### src/rtl/matrix_display_formatter.sv
`default_nettype none
// ============================================================================
// Module   : matrix_display_formatter
// Brief    : Pulls a matrix from the store element by element and streams it
//            as ASCII decimal text (header + rows) over a valid/ready byte port.
//            Optional macro DISP_PAD_EN right-aligns each element to 4 chars.
// Revision : 1.0 - initial release
// ============================================================================
module matrix_display_formatter #(
    parameter int          TIMEOUT_CYCLES = 16,
    parameter logic [7:0]  SEP_CHAR       = 8'h20
) (
    input  logic       clk,
    input  logic       rst,
    input  logic       start,
    input  logic [3:0] disp_id,
    input  logic [2:0] disp_m,
    input  logic [2:0] disp_n,
    output logic       busy,
    output logic       done,
    output logic       err,
    output logic       start_disp,
    output logic [3:0] matrix_id_in,
    output logic       read_en,
    input  logic       meta_info_valid,
    input  logic       error_flag,
    input  logic [7:0] data_in,
    input  logic       data_valid,
    output logic [7:0] tx_data,
    output logic       tx_valid,
    input  logic       tx_ready
);

    localparam int c_TMO_W = $clog2(TIMEOUT_CYCLES + 1);

    typedef enum logic [3:0] {
        S_IDLE      = 4'd0,
        S_REQ       = 4'd1,
        S_WAIT_META = 4'd2,
        S_HDR       = 4'd3,
        S_FETCH     = 4'd4,
        S_WAIT_DATA = 4'd5,
        S_CONV      = 4'd6,
        S_EMIT      = 4'd7,
        S_SEP       = 4'd8
    } state_t;

    state_t             r_state;
    state_t             w_state_next;

    logic [3:0]         r_id;
    logic [2:0]         r_m;
    logic [2:0]         r_n;
    logic [2:0]         r_row;
    logic [2:0]         r_col;
    logic [c_TMO_W-1:0] r_tmo;
    logic [7:0]         r_elem;
    logic [7:0]         r_buf [8];
    logic [2:0]         r_idx;
    logic [2:0]         r_last;
    logic               r_done;
    logic               r_err;

    logic               w_req_ok;
    logic               w_tmo_hit;
    logic               w_xfer;
    logic               w_last_byte;
    logic               w_col_end;
    logic               w_row_end;

    // ASCII conversion of the captured element
    logic               w_neg;
    logic [8:0]         w_mag;
    logic               w_hund;
    logic [6:0]         w_rem;
    logic [3:0]         w_tens;
    logic [3:0]         w_ones;
    logic [2:0]         w_len;
    logic [2:0]         w_last_idx;
    logic [1:0]         w_pos;
    logic [7:0]         w_cv [4];

    assign w_req_ok  = (disp_id <= 4'd9) &&
                       (disp_m != 3'd0) && (disp_m <= 3'd5) &&
                       (disp_n != 3'd0) && (disp_n <= 3'd5);
    assign w_tmo_hit = (r_tmo == c_TMO_W'(TIMEOUT_CYCLES - 1));
    assign w_xfer      = tx_valid && tx_ready;
    assign w_last_byte = w_xfer && (r_idx == r_last);
    assign w_col_end   = (r_col == r_n - 3'd1);
    assign w_row_end   = (r_row == r_m - 3'd1);

    assign w_neg  = r_elem[7];
    assign w_mag  = w_neg ? (9'd256 - {1'b0, r_elem}) : {1'b0, r_elem};
    assign w_hund = (w_mag >= 9'd100);
    assign w_rem  = w_hund ? 7'(w_mag - 9'd100) : 7'(w_mag);
    assign w_tens = 4'(w_rem / 7'd10);
    assign w_ones = 4'(w_rem % 7'd10);
    assign w_len  = 3'd1 + {2'b00, w_neg} + {2'b00, w_hund} +
                    {2'b00, (w_hund || (w_tens != 4'd0))};

    always_comb begin
        for (int i = 0; i < 4; i++) begin
            w_cv[i] = 8'h20;
        end
`ifdef DISP_PAD_EN
        w_pos      = 2'(3'd4 - w_len);
        w_last_idx = 3'd3;
`else
        w_pos      = 2'd0;
        w_last_idx = w_len - 3'd1;
`endif
        if (w_neg) begin
            w_cv[w_pos] = 8'h2D;
            w_pos       = w_pos + 2'd1;
        end
        if (w_hund) begin
            w_cv[w_pos] = 8'h31;
            w_pos       = w_pos + 2'd1;
        end
        if (w_hund || (w_tens != 4'd0)) begin
            w_cv[w_pos] = 8'h30 + {4'b0000, w_tens};
            w_pos       = w_pos + 2'd1;
        end
        w_cv[w_pos] = 8'h30 + {4'b0000, w_ones};
    end

    always_ff @(posedge clk) begin
        if (rst) begin
            r_state <= S_IDLE;
        end else begin
            r_state <= w_state_next;
        end
    end

    always_comb begin
        w_state_next = r_state;
        busy         = (r_state != S_IDLE);
        start_disp   = 1'b0;
        read_en      = 1'b0;
        tx_valid     = 1'b0;
        case (r_state)
            S_IDLE: begin
                if (start && w_req_ok) w_state_next = S_REQ;
            end
            S_REQ: begin
                start_disp   = 1'b1;
                w_state_next = S_WAIT_META;
            end
            S_WAIT_META: begin
                if (error_flag)           w_state_next = S_IDLE;
                else if (meta_info_valid) w_state_next = S_HDR;
                else if (w_tmo_hit)       w_state_next = S_IDLE;
            end
            S_HDR: begin
                tx_valid = 1'b1;
                if (w_last_byte) w_state_next = S_FETCH;
            end
            S_FETCH: begin
                read_en      = 1'b1;
                w_state_next = S_WAIT_DATA;
            end
            S_WAIT_DATA: begin
                if (data_valid)     w_state_next = S_CONV;
                else if (w_tmo_hit) w_state_next = S_IDLE;
            end
            S_CONV: begin
                w_state_next = S_EMIT;
            end
            S_EMIT: begin
                tx_valid = 1'b1;
                if (w_last_byte) w_state_next = S_SEP;
            end
            S_SEP: begin
                tx_valid = 1'b1;
                if (w_last_byte) begin
                    w_state_next = (w_col_end && w_row_end) ? S_IDLE : S_FETCH;
                end
            end
            default: w_state_next = S_IDLE;
        endcase
    end

    assign tx_data      = tx_valid ? r_buf[r_idx] : 8'h00;
    assign matrix_id_in = r_id;
    assign done         = r_done;
    assign err          = r_err;

    always_ff @(posedge clk) begin
        if (rst) begin
            r_id   <= 4'd0;
            r_m    <= 3'd0;
            r_n    <= 3'd0;
            r_row  <= 3'd0;
            r_col  <= 3'd0;
            r_tmo  <= '0;
            r_elem <= 8'h00;
            r_idx  <= 3'd0;
            r_last <= 3'd0;
            r_done <= 1'b0;
            r_err  <= 1'b0;
            for (int i = 0; i < 8; i++) begin
                r_buf[i] <= 8'h00;
            end
        end else begin
            r_done <= 1'b0;
            r_err  <= 1'b0;
            // Byte pointer advances on every accepted byte except the last
            if (w_xfer && !w_last_byte) r_idx <= r_idx + 3'd1;
            case (r_state)
                S_IDLE: begin
                    if (start) begin
                        r_id <= disp_id;
                        r_m  <= disp_m;
                        r_n  <= disp_n;
                        if (!w_req_ok) r_err <= 1'b1;
                    end
                end
                S_REQ: r_tmo <= c_TMO_W'(1);
                S_WAIT_META: begin
                    if (error_flag) begin
                        r_err <= 1'b1;
                    end else if (meta_info_valid) begin
                        r_buf[0] <= 8'h30 + {4'b0000, r_id};
                        r_buf[1] <= 8'h3A;
                        r_buf[2] <= 8'h30 + {5'b00000, r_m};
                        r_buf[3] <= 8'h78;
                        r_buf[4] <= 8'h30 + {5'b00000, r_n};
                        r_buf[5] <= 8'h0D;
                        r_buf[6] <= 8'h0A;
                        r_idx    <= 3'd0;
                        r_last   <= 3'd6;
                    end else if (w_tmo_hit) begin
                        r_err <= 1'b1;
                    end else begin
                        r_tmo <= r_tmo + c_TMO_W'(1);
                    end
                end
                S_HDR: begin
                    if (w_last_byte) begin
                        r_row <= 3'd0;
                        r_col <= 3'd0;
                    end
                end
                S_FETCH: r_tmo <= c_TMO_W'(1);
                S_WAIT_DATA: begin
                    if (data_valid)     r_elem <= data_in;
                    else if (w_tmo_hit) r_err  <= 1'b1;
                    else                r_tmo  <= r_tmo + c_TMO_W'(1);
                end
                S_CONV: begin
                    for (int i = 0; i < 4; i++) begin
                        r_buf[i] <= w_cv[i];
                    end
                    r_idx  <= 3'd0;
                    r_last <= w_last_idx;
                end
                S_EMIT: begin
                    if (w_last_byte) begin
                        r_idx <= 3'd0;
                        if (w_col_end) begin
                            r_buf[0] <= 8'h0D;
                            r_buf[1] <= 8'h0A;
                            r_last   <= 3'd1;
                        end else begin
                            r_buf[0] <= SEP_CHAR;
                            r_last   <= 3'd0;
                        end
                    end
                end
                S_SEP: begin
                    if (w_last_byte) begin
                        if (!w_col_end) begin
                            r_col <= r_col + 3'd1;
                        end else if (!w_row_end) begin
                            r_col <= 3'd0;
                            r_row <= r_row + 3'd1;
                        end else begin
                            r_done <= 1'b1;
                        end
                    end
                end
                default: ;
            endcase
        end
    end

endmodule
`default_nettype wire

### config.mk
export PLATFORM = ihp-sg13g2
export DESIGN_NAME = matrix_display_formatter
export DESIGN_NICKNAME = d
export VERILOG_FILES = /design/src/rtl/matrix_display_formatter.sv
export SDC_FILE = /design/constraint.sdc
export NUM_CORES = 1
export LEC_CHECK = 0
export BUFFER_PORTS_ARGS = -buffer_cell sg13g2_buf_4
export CAP_MARGIN = 10
export CORE_MARGIN = 25
export CORE_UTILIZATION = 60
export DETAILED_ROUTE_END_ITERATION = 8
export PLACE_DENSITY = 0.81
export SETUP_SLACK_MARGIN = 0.5
export SLEW_MARGIN = 10
export SYNTH_ARGS = -nofsm -noshare
export SYNTH_HDL_FRONTEND = slang
export SYNTH_SLANG_ARGS = --single-unit
export TNS_END_PERCENT = 1
### constraint.sdc
create_clock -name clk -period 2.6 [get_ports clk]
set_input_delay 0.26 -clock clk [delete_from_list [all_inputs] [get_ports clk]]
set_output_delay 0.26 -clock clk [all_outputs]
set_load 0.02 [all_outputs]
# Word-level counts from Yosys, hierarchy flattened
# Memory sizes are Yosys's and may differ from the RTL's. A register that Yosys moved wholly into a read port is not among the register bits.
# Index checks and enable logic that the tools add are counted.
# word_totals
reg_bits	41
latch_bits	0
ram_bits	64
rom_bits	0
input_bits	25
out_inout_bits	18
word_cells	219
memories	1
# classes
add_sub_neg	19
mul	0
div_mod_pow	2
order_cmp	10
eq_ne	23
shift	0
muxes	97
bitwise_logic	23
reduce_logical	32
# mem_list
name	words	width	read_ports	rd_clocked_by_memory_dff	wr	line_no	source
r_buf	8	8	1	1	8	58	logic [7:0] r_buf [8];
# op_table
cell	n
2-to-1 mux 8 bit	18
bitwise mux 32 bit	2
2-to-1 mux 32 bit	2
demux 8 bit (select 2 bit)	3
2-to-1 mux 3 bit	16
2-to-1 mux 4 bit	9
case mux 4 bit (9 select lines)	1
2-to-1 mux 1 bit	32
adder 6 x 4 -> 7 bit (first input constant)	3
bitwise AND 18 x 20 -> 20 bit	1
2-to-1 mux 5 bit	4
!= test 2 bit (second input constant)	10
NOT 20 bit	1
case mux 3 bit (3 select lines)	2
== test 4 x 3 -> 1 bit (second input constant)	4
AND reduction 4 bit	4
case mux 5 bit (3 select lines)	1
adder 6 x 3 -> 7 bit (first input constant)	2
OR 1 bit	14
logical AND 1 bit	12
OR 12 bit	1
case mux 3 bit (2 select lines)	2
nonzero test 3 bit	4
adder 3 x 1 -> 3 bit (second input constant)	3
other kinds (37)	55

# Logic depth before layout (Yosys ltp)
# Gate-level depths: netlist (run 1).
# depth
depth_word	17
depth_mapped	14
mapped_depth_nobuf	10

# Least setup slack after synthesis (run 1)
# No wires, ideal clock.
# synth_timing
path_type	flip-flop to flip-flop
startpoint	reg r_elem[0]
endpoint	mem r_buf[0][0]
setup_time_ns	0.129
t_arrival_ns	1.830
required_time_ns	2.471
path_slack_ns	0.642
stages_incl_launch_ff	14
n_path_buf	3
synth_period_minus_slack_ns	1.958
cell_sequence	dfrbpq_1 buf_8 nor2_2 a21oi_1 a221oi_1 xor2_1 buf_4 a221oi_1 nand3b_1 or3_1 buf_4 nor4_2 a221oi_1 a22oi_1
# synth_rtl
element	line_no	source
start, declared	57	logic [7:0] r_elem;
start signal, assigned	246	if (data_valid) r_elem <= data_in;
end, declared	58	

# Worst setup path in the final report (run 1)
# layout_timing
startpoint	reg r_elem[3]
endpoint	reg r_last[1]
# layout_via
elab_chain_cells	10
word_cells_on_any_way	12
classes_between	add/sub: 5; div: 1; order compare: 1; mux: 3; reduce/logical: 2
# layout_lines
element	line_no	source
subtractor 9 x 8 -> 9 bit	93	assign w_mag = w_neg ? (9'd256 - {1'b0, r_elem}) : {1'b0, r_elem};
2-to-1 mux 9 bit (*)	93	
>= comparator 9 x 7 -> 1 bit / subtractor 7 bit (equally long branches)	94, 95	
2-to-1 mux 7 bit	95	assign w_rem = w_hund ? 7'(w_mag - 9'd100) : 7'(w_mag);
divider 7 x 4 -> 7 bit	96	assign w_tens = 4'(w_rem / 7'd10);
nonzero test 4 bit	99	{2'b00, (w_hund || (w_tens != 4'd0))};
logical OR 1 bit	99	
adder 3 x 1 -> 3 bit (*)	98	assign w_len = 3'd1 + {2'b00, w_neg} + {2'b00, w_hund} +
subtractor 3 x 1 -> 3 bit (*)	110	w_last_idx = w_len - 3'd1;
case mux 3 bit (3 select lines) (*)	209	case (r_state)
end signal, assigned	255	r_last <= w_last_idx;
end, declared	60	logic [2:0] r_last;
# Mark *: on every way between the ends. The rest lies on a longest branch, timed or not.
# A chain may end at the register's enable or synchronous reset.

==> reports/metrics.yaml, run 1 <==
status: "complete, but fails checks"
violations: "max-fanout violations"
clk_pin_slew_ns: 0.03
fp.dieH_um: 172
routed_via_density: 6.27
die_w_um: 172
tritoncts: "built"
grt_pass1_vias: 4799
avgRoutedWirePerCell_um: 24.0
yosysSeqAreaShare: 0.391
grt_pass1_wl_mm: 30.2
final_nets: 834
drt_wl_total_mm: 19.6
swShare: 0.193
drive_gt1_frac: 0.127
cp-start-kind: "register"
holdBufCountCts: 0
vias: 5120
cp_data_arrival_time_ns: 2.29
fin_tns_setup_ns: 0
tightest_slew_ns: 0.409
ant_nets: 0
grt_use_metal4: 0.00263
skew_ns: 0.00313
holdWs_ns: 0.0945
post-route-drc-count: 0
busiest_layer: "Metal2"
gr-usage-metal3: 0.133
taps: 0
antenna_found_initial: 0
cellPowerDensity_nw_per_um2: 244
hold_path_class: "in2reg"
relSlewSlack: 0.837
drtPass1Iterations: 5
seq_power_share: 0.601
track_usage: 0.0886
diodes: 0
syn2layout_area_growth_pct: 21.3
numClockSinks: 71
clock-root-buffer: "buf_4"
hold_viol_final: 0
first_iter_violations: 408
intPower_mw: 2.12
numCtsBuffers: 17
start_util: 0.627
path_class: "reg2reg"
cts_buffer_depth: 2
pwr-share-clk: 0.303
core.rowCount: 31
place_congestion: 0.505
grt_util_metal2: 0.229
required_ns: 2.82
crit_path_max_fanout: 8
cts_max_level: 4
fin_util: 0.761
yosysWarnings: 1
clk_latency_ns: 0.34
max_freq_mhz: 482
synth_cell_types: 37
io_pins: 43
synth_cells: 638
core_region_area_um2: 14200
grt_max_degree: 17
synth_seq_cells: 71
rsz0062_at_grt: "yes"
drv_fanout: 1
slew_viol_final: 0
switchingPower_uw: 507
io_buffers: 41
power_frac_comb: 0.096
avgSynthCellArea_um2: 13.9
dieArea_um2: 29500
syn_area_um2: 8890
final.min_clock_period_ns: 2.07
drv_cap: 0
grt.overflow.total: 0
finalCritPeriodShare: 0.797
worst_setup_path_end_kind: "register"
finalSetupViolations: 0
dpl.hpwl_mm: 14.7
power.leakage_nw: 276
ir_drop_mv: 4.57
==> layer usage <==
layer	routed length, µm	up-vias
Metal1	-	2562
Metal2	10200	2319
Metal3	8180	235
Metal4	1220	4
Metal5	23	-
==> layout make-up <==
cell class              instances  area (µm²)
multi-input cells             488        4850
flip-flops and latches         71        3490
fillers                       628        3390
repair buffers                127        1300
tie cells                      72         523
clock buffers                  17         392
inverters                      32         178
clock inverters                 9        49.0
==> cell usage in the layout (no fill, tap or decap), types with 5 or more instances in the layout <==
cell,Yosys,routed
xor2_1,5,5
nor3_1,29,27
buf_1,36,66
a21o_1,15,15
buf_4,4,43
tiehi,1,71
dfrbpq_2,0,7
nor4_1,7,7
nand3b_1,7,7
nor2_1,60,57
buf_2,1,16
or2_1,8,8
a221oi_1,17,17
mux2_1,10,10
and2_1,18,18
a21oi_1,67,64
inv_1,32,39
xnor2_1,17,17
nand4_1,13,13
dfrbpq_1,71,64
nand2_1,89,88
nand3_1,23,23
buf_8,4,19
o21ai_1,41,41
nand2b_1,13,13
a22oi_1,19,19
nor2_2,2,5
nor2b_1,11,10
==> through the flow <==
step / power (mW) / area, µm² / setup slack, ns / std cells
2_1_floorplan: 1.74 / 9400 / 0.642 / 708
4_1_cts: 2.64 / 10500 / 0.496 / 787
3_3_place_gp: 1.84 / 9880 / 0.377 / 746
3_5_place_dp: 1.84 / 9880 / 0.194 / 746
6_report: 2.63 / 10800 / 0.527 / 816
5_1_grt: 2.71 / 10800 / 0.415 / 816
==> synth_stat cells, drive strengths merged <==
master / n / area share
a21o: 15 / 0.021
a21oi: 67 / 0.068
a221oi: 17 / 0.028
a22oi: 19 / 0.023
and2: 18 / 0.018
and3: 2 / 0.0029
and4: 2 / 0.0033
buf: 45 / 0.048
dfrbpq: 71 / 0.39
inv: 32 / 0.020
mux2: 10 / 0.020
mux4: 4 / 0.017
nand2: 89 / 0.073
nand2b: 13 / 0.013
nand3: 23 / 0.023
nand3b: 7 / 0.010
nand4: 13 / 0.016
nor2: 62 / 0.051
nor2b: 11 / 0.011
nor3: 30 / 0.031
nor4: 9 / 0.013
o21ai: 41 / 0.042
or2: 9 / 0.0094
or3: 4 / 0.0057
or4: 1 / 0.0016
tiehi: 1 / 0.00082
tielo: 1 / 0.00082
xnor2: 17 / 0.028
xor2: 5 / 0.0082
==> kinds of logic (layout without fill, tap and decap cells) <==
kind of cell / after synthesis / count (layout) / synth area share
AOI/OAI and AO/OA: 159 / 159 / 0.183
xor gates and xnor gates: 22 / 22 / 0.0359
buffers and inverters: 77 / 185 / 0.0671
DFF: 71 / 71 / 0.391
muxes: 14 / 14 / 0.0375
other: 2 / 72 / 0.00163
and+or+nand+nor: 293 / 293 / 0.284
==> sequential cells by signal, indices dropped and copies added (netlist names) <==
name and flops:
r_idx 3, r_col 3, err 1, r_buf 30
r_n 3, matrix_id_in 4, r_tmo 5, r_elem 8
r_m 3, r_last 3, r_row 3, done 1
r_state 4
==> power groups by stage <==
| stage | Combinational [mW] | Sequential [mW] | Clock [mW] |
|---|---|---|---|
| 6_report | 0.253 | 1.58 | 0.796 |
| 4_1_cts | 0.248 | 1.58 | 0.808 |
| 2_1_floorplan | 0.160 | 1.58 | 0 |
| 5_1_grt | 0.282 | 1.58 | 0.847 |
| 3_5_place_dp | 0.246 | 1.59 | 0 |
| 3_3_place_gp | 0.242 | 1.59 | 0 |
==> critical path, stage by stage (launching register included) <==
cell and delay [ns]:
dfrbpq_2 0.22, buf_4 0.11, nor4_2 0.15, buf_2 0.14, xnor2_1 0.09, a21oi_1 0.15
a21oi_2 0.14, nand4_1 0.09, nand4_1 0.13, or3_1 0.22, buf_1 0.09, o21ai_1 0.14
a21oi_1 0.14, a21o_1 0.13
==> path summary, 6_finish.rpt <==
kind | cells after the start | startpoint | slack (ns) | endpoint
worst max-delay path | 13 | r_elem[3]$_SDFFE_PP0P_ | 0.53 | r_last[1]$_SDFFE_PP0P_
worst min-delay path | 3 | data_in[7] | 0.09 | r_elem[7]$_SDFFE_PP0P_
worst max register to register | 13 | r_elem[3]$_SDFFE_PP0P_ | 0.53 | r_last[1]$_SDFFE_PP0P_
worst min register to register | 2 | r_tmo[4]$_SDFFE_PP0P_ | 0.28 | r_tmo[4]$_SDFFE_PP0P_
==> timing repair <==
| action | CTS | global route |
|---|---|---|
| pin swaps | 10 | 22 |
| cloned | 0 | 0 |
| setup buffers | 15 | 29 |
| gates resized for setup | 6 | 25 |
| endpoints found under the setup margin | 19 | 21 |
Note: power is estimated with default switching activity, not from simulation.
==> inputs of run 2 (changes only) <==
- CORE_UTILIZATION: 60 -> 55
- PLACE_DENSITY: 0.81 -> 0.78
- clock period: 2.6 -> 1.77 ns (I/O delays scaled with it)
==> run 2 against run 1 <==
  * The run ends with max-fanout violations, negative setup slack unresolved
  * Via count rose by 11%
  * Wire length up 16%
  * Fmax is 2.8% higher
  * Critical path type unchanged
  * Critical endpoint is now r_buf[2][0]$_SDFFCE_PN0P_
==> reports/metrics.yaml, run 2 (synthesis results as in run 1) <==
grt_use_metal4: 0.00559  # was 0.00263
power.leakage_nw: 322  # was 276 nW
fp.dieH_um: 177  # was 172 µm
antenna_found_initial: 0  # unchanged
first_iter_violations: 555  # was 408
fin_util: 0.768  # was 0.761
rsz0062_at_grt: "yes"  # unchanged
post-route-drc-count: 0  # unchanged
relSlewSlack: 0.849  # was 0.837
drv_cap: 0  # unchanged
cts_buffer_depth: 2  # unchanged
routed_via_density: 6.34  # was 6.27
die_w_um: 177  # was 172 µm
reg_top3: "r_buf: 30 flops, r_elem: 8 flops, r_tmo: 5 flops"  # unchanged
tritoncts: "built"  # unchanged
cp-start-kind: "register"  # unchanged
cp_data_arrival_time_ns: 2.22  # was 2.29 ns
p_total_mw: 4.02  # was 2.63 mW
final.min_clock_period_ns: 2.02  # was 2.07 ns
clk_latency_ns: 0.33  # was 0.34 ns
min-delay-start: "data_in[1]"  # was data_in[7]
finalSetupViolations: 19  # was 0
clk_pin_slew_ns: 0.03  # about the same
core_region_area_um2: 15700  # was 14200 µm²
final_nets: 917  # was 834
cellPowerDensity_nw_per_um2: 333  # was 244 nW/µm²
grt_util_metal2: 0.246  # was 0.229
r2r_start: "r_elem[4]$_SDFFE_PP0P_"  # was r_elem[3]$_SDFFE_PP0P_
fin_tns_setup_ns: -3.97  # was 0 ns
grt_pass1_wl_mm: 34.5  # was 30.2 mm
holdWs_ns: 0.0250  # was 0.0945 ns
setup_slack_ns: -0.247  # was 0.527 ns
final_cell_mix: "buf_1 (116), nand2_1 (81), tiehi (71)"  # was nand2_1 (88), tiehi (71), buf_1 (66)
place_congestion: 0.502  # was 0.505
cts_max_level: 4  # unchanged
busiest_layer: "Metal2"  # unchanged
clock-root-buffer: "buf_4"  # unchanged
startpoint: "r_elem[4]$_SDFFE_PP0P_"  # was r_elem[3]$_SDFFE_PP0P_
drv_fanout: 1  # unchanged
drt_wl_total_mm: 22.7  # was 19.6 mm
slowest_delay_ns: 0.20  # was 0.22 ns
drive_gt1_frac: 0.209  # was 0.127
grt_max_degree: 17  # unchanged
status: "complete, but fails checks"  # unchanged
ant_nets: 0  # unchanged
io_buffers: 41  # unchanged
preCtsSetupSlack_ns: -0.341  # was 0.194 ns
hold_path_class: "in2reg"  # unchanged
finalCritPeriodShare: 1.14  # was 0.797
start_util: 0.565  # was 0.627
taps: 0  # unchanged
slew_viol_final: 0  # unchanged
hold_viol_final: 0  # unchanged
track_usage: 0.0942  # was 0.0886
core.rowCount: 33  # was 31
io_pins: 43  # unchanged
avgRoutedWirePerCell_um: 25.2  # was 24.0 µm
drtPass1Iterations: 5  # unchanged
diodes: 0  # unchanged
numCtsBuffers: 17  # unchanged
required_ns: 1.98  # was 2.82 ns
largest_reg_flops: 30  # unchanged
critical_path.cell_chain: "buf_8, nor3_2, nor2_2, a221oi_1, buf_1, xnor2_1, buf_1, mux2_1, a22oi_1, a221oi_1, buf_1, or2_1, a221oi_1, o21ai_1"  # was buf_4, nor4_2, buf_2, xnor2_1, a21oi_1, a21oi_2, nand4_1, nand4_1, or3_1, buf_1, o21ai_1, a21oi_1, a21o_1
violations: "max-fanout violations, negative setup slack"  # was max-fanout violations
crit_path_max_fanout: 4  # was 8
path_class: "reg2reg"  # unchanged
skew_ns: 0.00439  # was 0.00313 ns
worst_setup_path_end_kind: "register"  # unchanged
cpMaxStageDelayCell: "dfrbpq_2"  # unchanged
numClockSinks: 71  # unchanged
grt_pass1_vias: 5417  # was 4799
vias: 5699  # was 5120
grt.overflow.total: 0  # unchanged
gr-usage-metal3: 0.138  # was 0.133
tightest_slew_ns: 0.379  # was 0.409 ns
layout_commonest_cell: "buf_1"  # was nand2_1
dieArea_um2: 31400  # was 29500 µm²
ir_drop_mv: 6.57  # was 4.57 mV
max_freq_mhz: 496  # was 482 MHz
dpl.hpwl_mm: 16.2  # was 14.7 mm
syn2layout_area_growth_pct: 36.1  # was 21.3%
largest-register: "r_buf"  # unchanged
==> run 2: changes by cell type in the layout (fill, tap and decap cells not counted), moves of 8 or more <==
| cell | change |
|---|---|
| buf_2 | +9 |
| dfrbpq_1 | -13 |
| buf_1 | +50 |
| buf_8 | +14 |
| dfrbpq_2 | +13 |
| dlygate4sd3_1 | +8 |
| nor2_2 | +13 |
| nor2_1 | -13 |
==> run 2: cell type report <==
cell class | instances | area (µm²)
multi-input combinational | 488 | 5060
timing repair buffer | 210 | 2360
clock buffer | 17 | 392
fill | 658 | 3650
clock inverter | 9 | 49.0
tie | 72 | 523
inverter | 32 | 198
sequential | 71 | 3510
==> run 2: where the power goes <==
group          internal, mW  switching, mW
clock                 0.696          0.486
sequential             2.27         0.0551
combinational         0.238          0.274
==> run 2: through the flow <==
stage               instance area [µm²]  std cells
detailed placement                10600        841
global placement                  10600        841
floorplan                          9400        708
finish                            12100        899
CTS                               11600        882
global route                      12100        899
==> run 2: layer usage <==
layer | vias up | wire [µm]
Metal5 | - | 56
Metal2 | 2640 | 11600
Metal1 | 2723 | -
Metal4 | 8 | 1920
Metal3 | 328 | 9090
==> run 2: timing repair <==
action                                 4_1_cts  5_1_grt
pin swaps                                   58       72
setup buffers                               15        9
setup endpoints to repair                   81       79
endpoints found under the hold margin        0        8
resized for setup                           97       50
hold buffers                                 0        8
==> run 2: critical path, delay by kind of cell, from the launching register on <==
family                    cells  cell delay (ns)
AOI/OAI and AO/OA             5             0.63
buffers and inverters         4             0.42
DFF                           1             0.20
xor gates and xnor gates      1             0.15
and+or+nand+nor               3             0.32
muxes                         1             0.18
==> run 2: final timing paths <==
path	end	slack [ns]	cells past startpoint
max	r_buf[2][0]$_SDFFCE_PN0P_	-0.25	14
min	r_elem[1]$_SDFFE_PP0P_	0.02	3
max reg2reg	r_buf[2][0]$_SDFFCE_PN0P_	-0.25	14
min reg2reg	r_buf[1][4]$_SDFFCE_PP0P_	0.29	2
==> inputs of run 3 (changes only) <==
- ABC_AREA: not set -> 1
- CORE_MARGIN: 25 -> not set
- CORE_UTILIZATION: 55 -> 54
==> run 3 against run 2 <==
  * The run still ends with max-fanout violations, negative setup slack unresolved
  * Fmax fell by 20%
  * Die area fell by 23%
  * First-iteration DRC count fell by 41%
  * Final area fell by 13%
  * Combinational power rose to 2.7 times the previous value
  * Clock power barely moved
  * Synthesized cell count fell by 6.9%
  * Count of clock-buffer cells in the layout rose by 6
  * Worst setup slack got worse by 0.50 ns
  * Total power rose by 27%
  * Sequential cell count did not move
  * Sequential power rose by 11%
==> reports/metrics.yaml, run 3 <==
status: "complete, but fails checks"  # unchanged
violations: "max-fanout violations, negative setup slack"  # unchanged
vias: 4672  # was 5699
dp_cells: 781  # was 841
synth_cells: 594  # was 638
yosysSeqAreaShare: 0.442  # was 0.391
antenna_found_initial: 0  # unchanged
drv_cap: 0  # unchanged
synth_top_area_cell: "dfrbpq_1"  # unchanged
rsz0062_at_grt: "yes"  # unchanged
cp_data_arrival_time_ns: 2.73  # was 2.22 ns
fin_tns_setup_ns: -13.16  # was -3.97 ns
cpMaxStageDelayCell: "dfrbpq_1"  # was dfrbpq_2
synth_seq_cells: 71  # unchanged
drt_wl_total_mm: 17.2  # was 22.7 mm
skew_ns: 0.00576  # was 0.00439 ns
place_congestion: 0.507  # was 0.502
clk_latency_ns: 0.33  # about the same
preCtsSetupSlack_ns: -0.582  # was -0.341 ns
ant_nets: 0  # unchanged
final_nets: 860  # was 917
io_buffers: 41  # unchanged
reg_top3: "r_buf: 30 flops, r_elem: 8 flops, r_tmo: 5 flops"  # unchanged
reg2reg_slack_ns: -0.74  # was -0.25 ns
ir_drop_mv: 19.6  # was 6.57 mV
cp_num_buf_inv: 4  # unchanged
grt_pass1_wl_mm: 27.4  # was 34.5 mm
synthFlopType: "dfrbpq_1"  # unchanged
cts_max_level: 4  # unchanged
grt_pass1_vias: 4539  # was 5417
setup_slack_ns: -0.744  # was -0.247 ns
cellPowerDensity_nw_per_um2: 485  # was 333 nW/µm²
drtPass1Iterations: 4  # was 5
tightest_slew_ns: 0.264  # was 0.379 ns
routed_via_density: 5.51  # was 6.34
start_util: 0.558  # was 0.565
io_pins: 43  # unchanged
grt_max_degree: 17  # unchanged
first_iter_violations: 325  # was 555
cpLargestDelayFamily: "simple AND/OR/NAND/NOR gates"  # was compound AO/OA/AOI/OAI gates
ys_top_cells_by_count: "nand2_1 (99), inv_1 (86), dfrbpq_1 (71), nor2_1 (55), o21ai_1 (53)"  # was nand2_1 (89), dfrbpq_1 (71), a21oi_1 (67), nor2_1 (60), o21ai_1 (41)
max_freq_mhz: 398  # was 496 MHz
drive_gt1_frac: 0.212  # was 0.209
avgSynthCellArea_um2: 13.3  # was 13.9 µm²
core_region_area_um2: 14100  # was 15700 µm²
finalCritPeriodShare: 1.42  # was 1.14
final_cell_mix: "buf_1 (114), inv_1 (83), nand2_1 (82)"  # was buf_1 (116), nand2_1 (81), tiehi (71)
diodes: 0  # unchanged
slew_viol_final: 0  # unchanged
cp-start-kind: "register"  # unchanged
clk_pin_slew_ns: 0.03  # about the same
fin_cells: 848  # was 899
drv_fanout: 1  # unchanged
taps: 0  # unchanged
synth_cell_types: 33  # was 37
dpl.hpwl_mm: 13.2  # was 16.2 mm
grt_util_metal2: 0.251  # was 0.246
worst_setup_path_end_kind: "register"  # unchanged
numCtsBuffers: 17  # unchanged
layout_commonest_cell: "buf_1"  # unchanged
largest-register: "r_buf"  # unchanged
cts_buffer_depth: 2  # unchanged
tritoncts: "built"  # unchanged
clock-root-buffer: "buf_4"  # unchanged
yosysWarnings: 1  # unchanged
hold_viol_final: 0  # unchanged
syn2layout_area_growth_pct: 34.4  # was 36.1%
power.leakage_nw: 290  # was 322 nW
grt.overflow.total: 0  # unchanged
grt_use_metal4: 0.00113  # was 0.00559
largest_reg_flops: 30  # unchanged
dieArea_um2: 24300  # was 31400 µm²
crit_path_max_fanout: 5  # was 4
yosysMostFrequentCell: "nand2_1"  # unchanged
numClockSinks: 71  # unchanged
post-route-drc-count: 0  # unchanged
track_usage: 0.0973  # was 0.0942
path_class: "reg2reg"  # unchanged
slowest_delay_ns: 0.18  # was 0.20 ns
finalSetupViolations: 19  # unchanged
final.min_clock_period_ns: 2.51  # was 2.02 ns
hold_path_class: "in2reg"  # unchanged
syn_area_um2: 7870  # was 8890 µm²
path_common_cell: "nand2_2"
fp.dieH_um: 156  # was 177 µm
required_ns: 1.99  # was 1.98 ns
synthTopCellsByArea: "dfrbpq_1 (44%), nand2_1 (9.1%), o21ai_1 (6.1%), inv_1 (5.9%), a21oi_1 (5.8%)"  # was dfrbpq_1 (39%), nand2_1 (7.3%), a21oi_1 (6.8%), nor2_1 (4.9%), o21ai_1 (4.2%)
relSlewSlack: 0.895  # was 0.849
synth_top_area_share: 0.442  # was 0.391
busiest_layer: "Metal2"  # unchanged
core.rowCount: 31  # was 33
gr-usage-metal3: 0.149  # was 0.138
avgRoutedWirePerCell_um: 20.2  # was 25.2 µm
die_w_um: 156  # was 177 µm
-- run 3: through the flow --
| stage | util | hold WS (ns) | power [mW] | instance area [µm²] |
|---|---|---|---|---|
| floorplan | - | 0.255 | 3.28 | 8380 |
| global placement | 0.674 | 0.275 | 3.67 | 9510 |
| detailed placement | 0.674 | 0.282 | 3.72 | 9510 |
| CTS | 0.728 | 0.00246 | 5.00 | 10300 |
| global route | 0.750 | 0.00277 | 5.36 | 10600 |
| finish | 0.750 | 0.0231 | 5.13 | 10600 |
-- run 3: path summary, 6_finish.rpt --
kind | startpoint | cells past startpoint | end
max reg2reg | r_elem[1]$_SDFFE_PP0P_ | 27 | r_buf[1][0]$_SDFFCE_PP0P_
min reg2reg | r_tmo[4]$_SDFFE_PP0P_ | 2 | r_tmo[4]$_SDFFE_PP0P_
max | r_elem[1]$_SDFFE_PP0P_ | 27 | r_buf[1][0]$_SDFFCE_PP0P_
min | rst | 2 | r_tmo[1]$_SDFFE_PP0P_
-- run 3: power by group --
group	internal, mW	total, mW	switching (mW)
Combinational	0.565	1.36	0.795
Sequential	2.46	2.58	0.115
Clock	0.733	1.19	0.456
-- run 3: kinds of logic after synthesis --
kind of cell           synth area share
flip-flops                        0.442
AND/OR/NAND/NOR                   0.301
XOR/XNOR                         0.0203
AO/OA/AOI/OAI                     0.155
buffers and inverters            0.0795
other                           0.00184
-- run 3: layout make-up --
class / instances / area (µm²)
clock buffers: 23 / 435
clock inverters: 9 / 49.0
fillers: 640 / 3540
inverters: 90 / 526
multi-input cells: 417 / 3950
flip-flops and latches: 71 / 3490
tie cells: 72 / 523
repair buffers: 166 / 1610
-- run 3: metal layers --
metal / share of wire / wire length [µm]
Metal4: 0.057 / 982
Metal5: 0 / 0
Metal3: 0.42 / 7180
Metal2: 0.52 / 8990
-- run 3: worst reg2reg max path, stage delays in order (launching register included) --
cell and delay (ns):
dfrbpq_1 0.18, nor2_2 0.08, nand3_1 0.15, buf_1 0.12
nand3_1 0.05, nand2_2 0.06, nor2_2 0.06, nor2_2 0.04
nand2_2 0.04, nand2_2 0.07, nand2_2 0.05, nand3_1 0.12
nand2_2 0.07, nand2_2 0.06, nand2_2 0.06, nand3_1 0.12
nand2_2 0.08, nand2_2 0.07, buf_1 0.08, nor3_1 0.17
nand3_1 0.15, buf_4 0.12, buf_1 0.07, nand2_2 0.03
nand2_2 0.08, nand2_1 0.07, a21oi_2 0.06, nand2b_1 0.08
-- run 3: repair_timing --
item / 4_1_cts / 5_1_grt
hold endpoints to repair: 0 / 1
setup endpoints to repair: 65 / 69
setup buffers: 20 / 14
hold buffers: 0 / 1
gates resized for setup: 39 / 46
pin swaps: 14 / 29
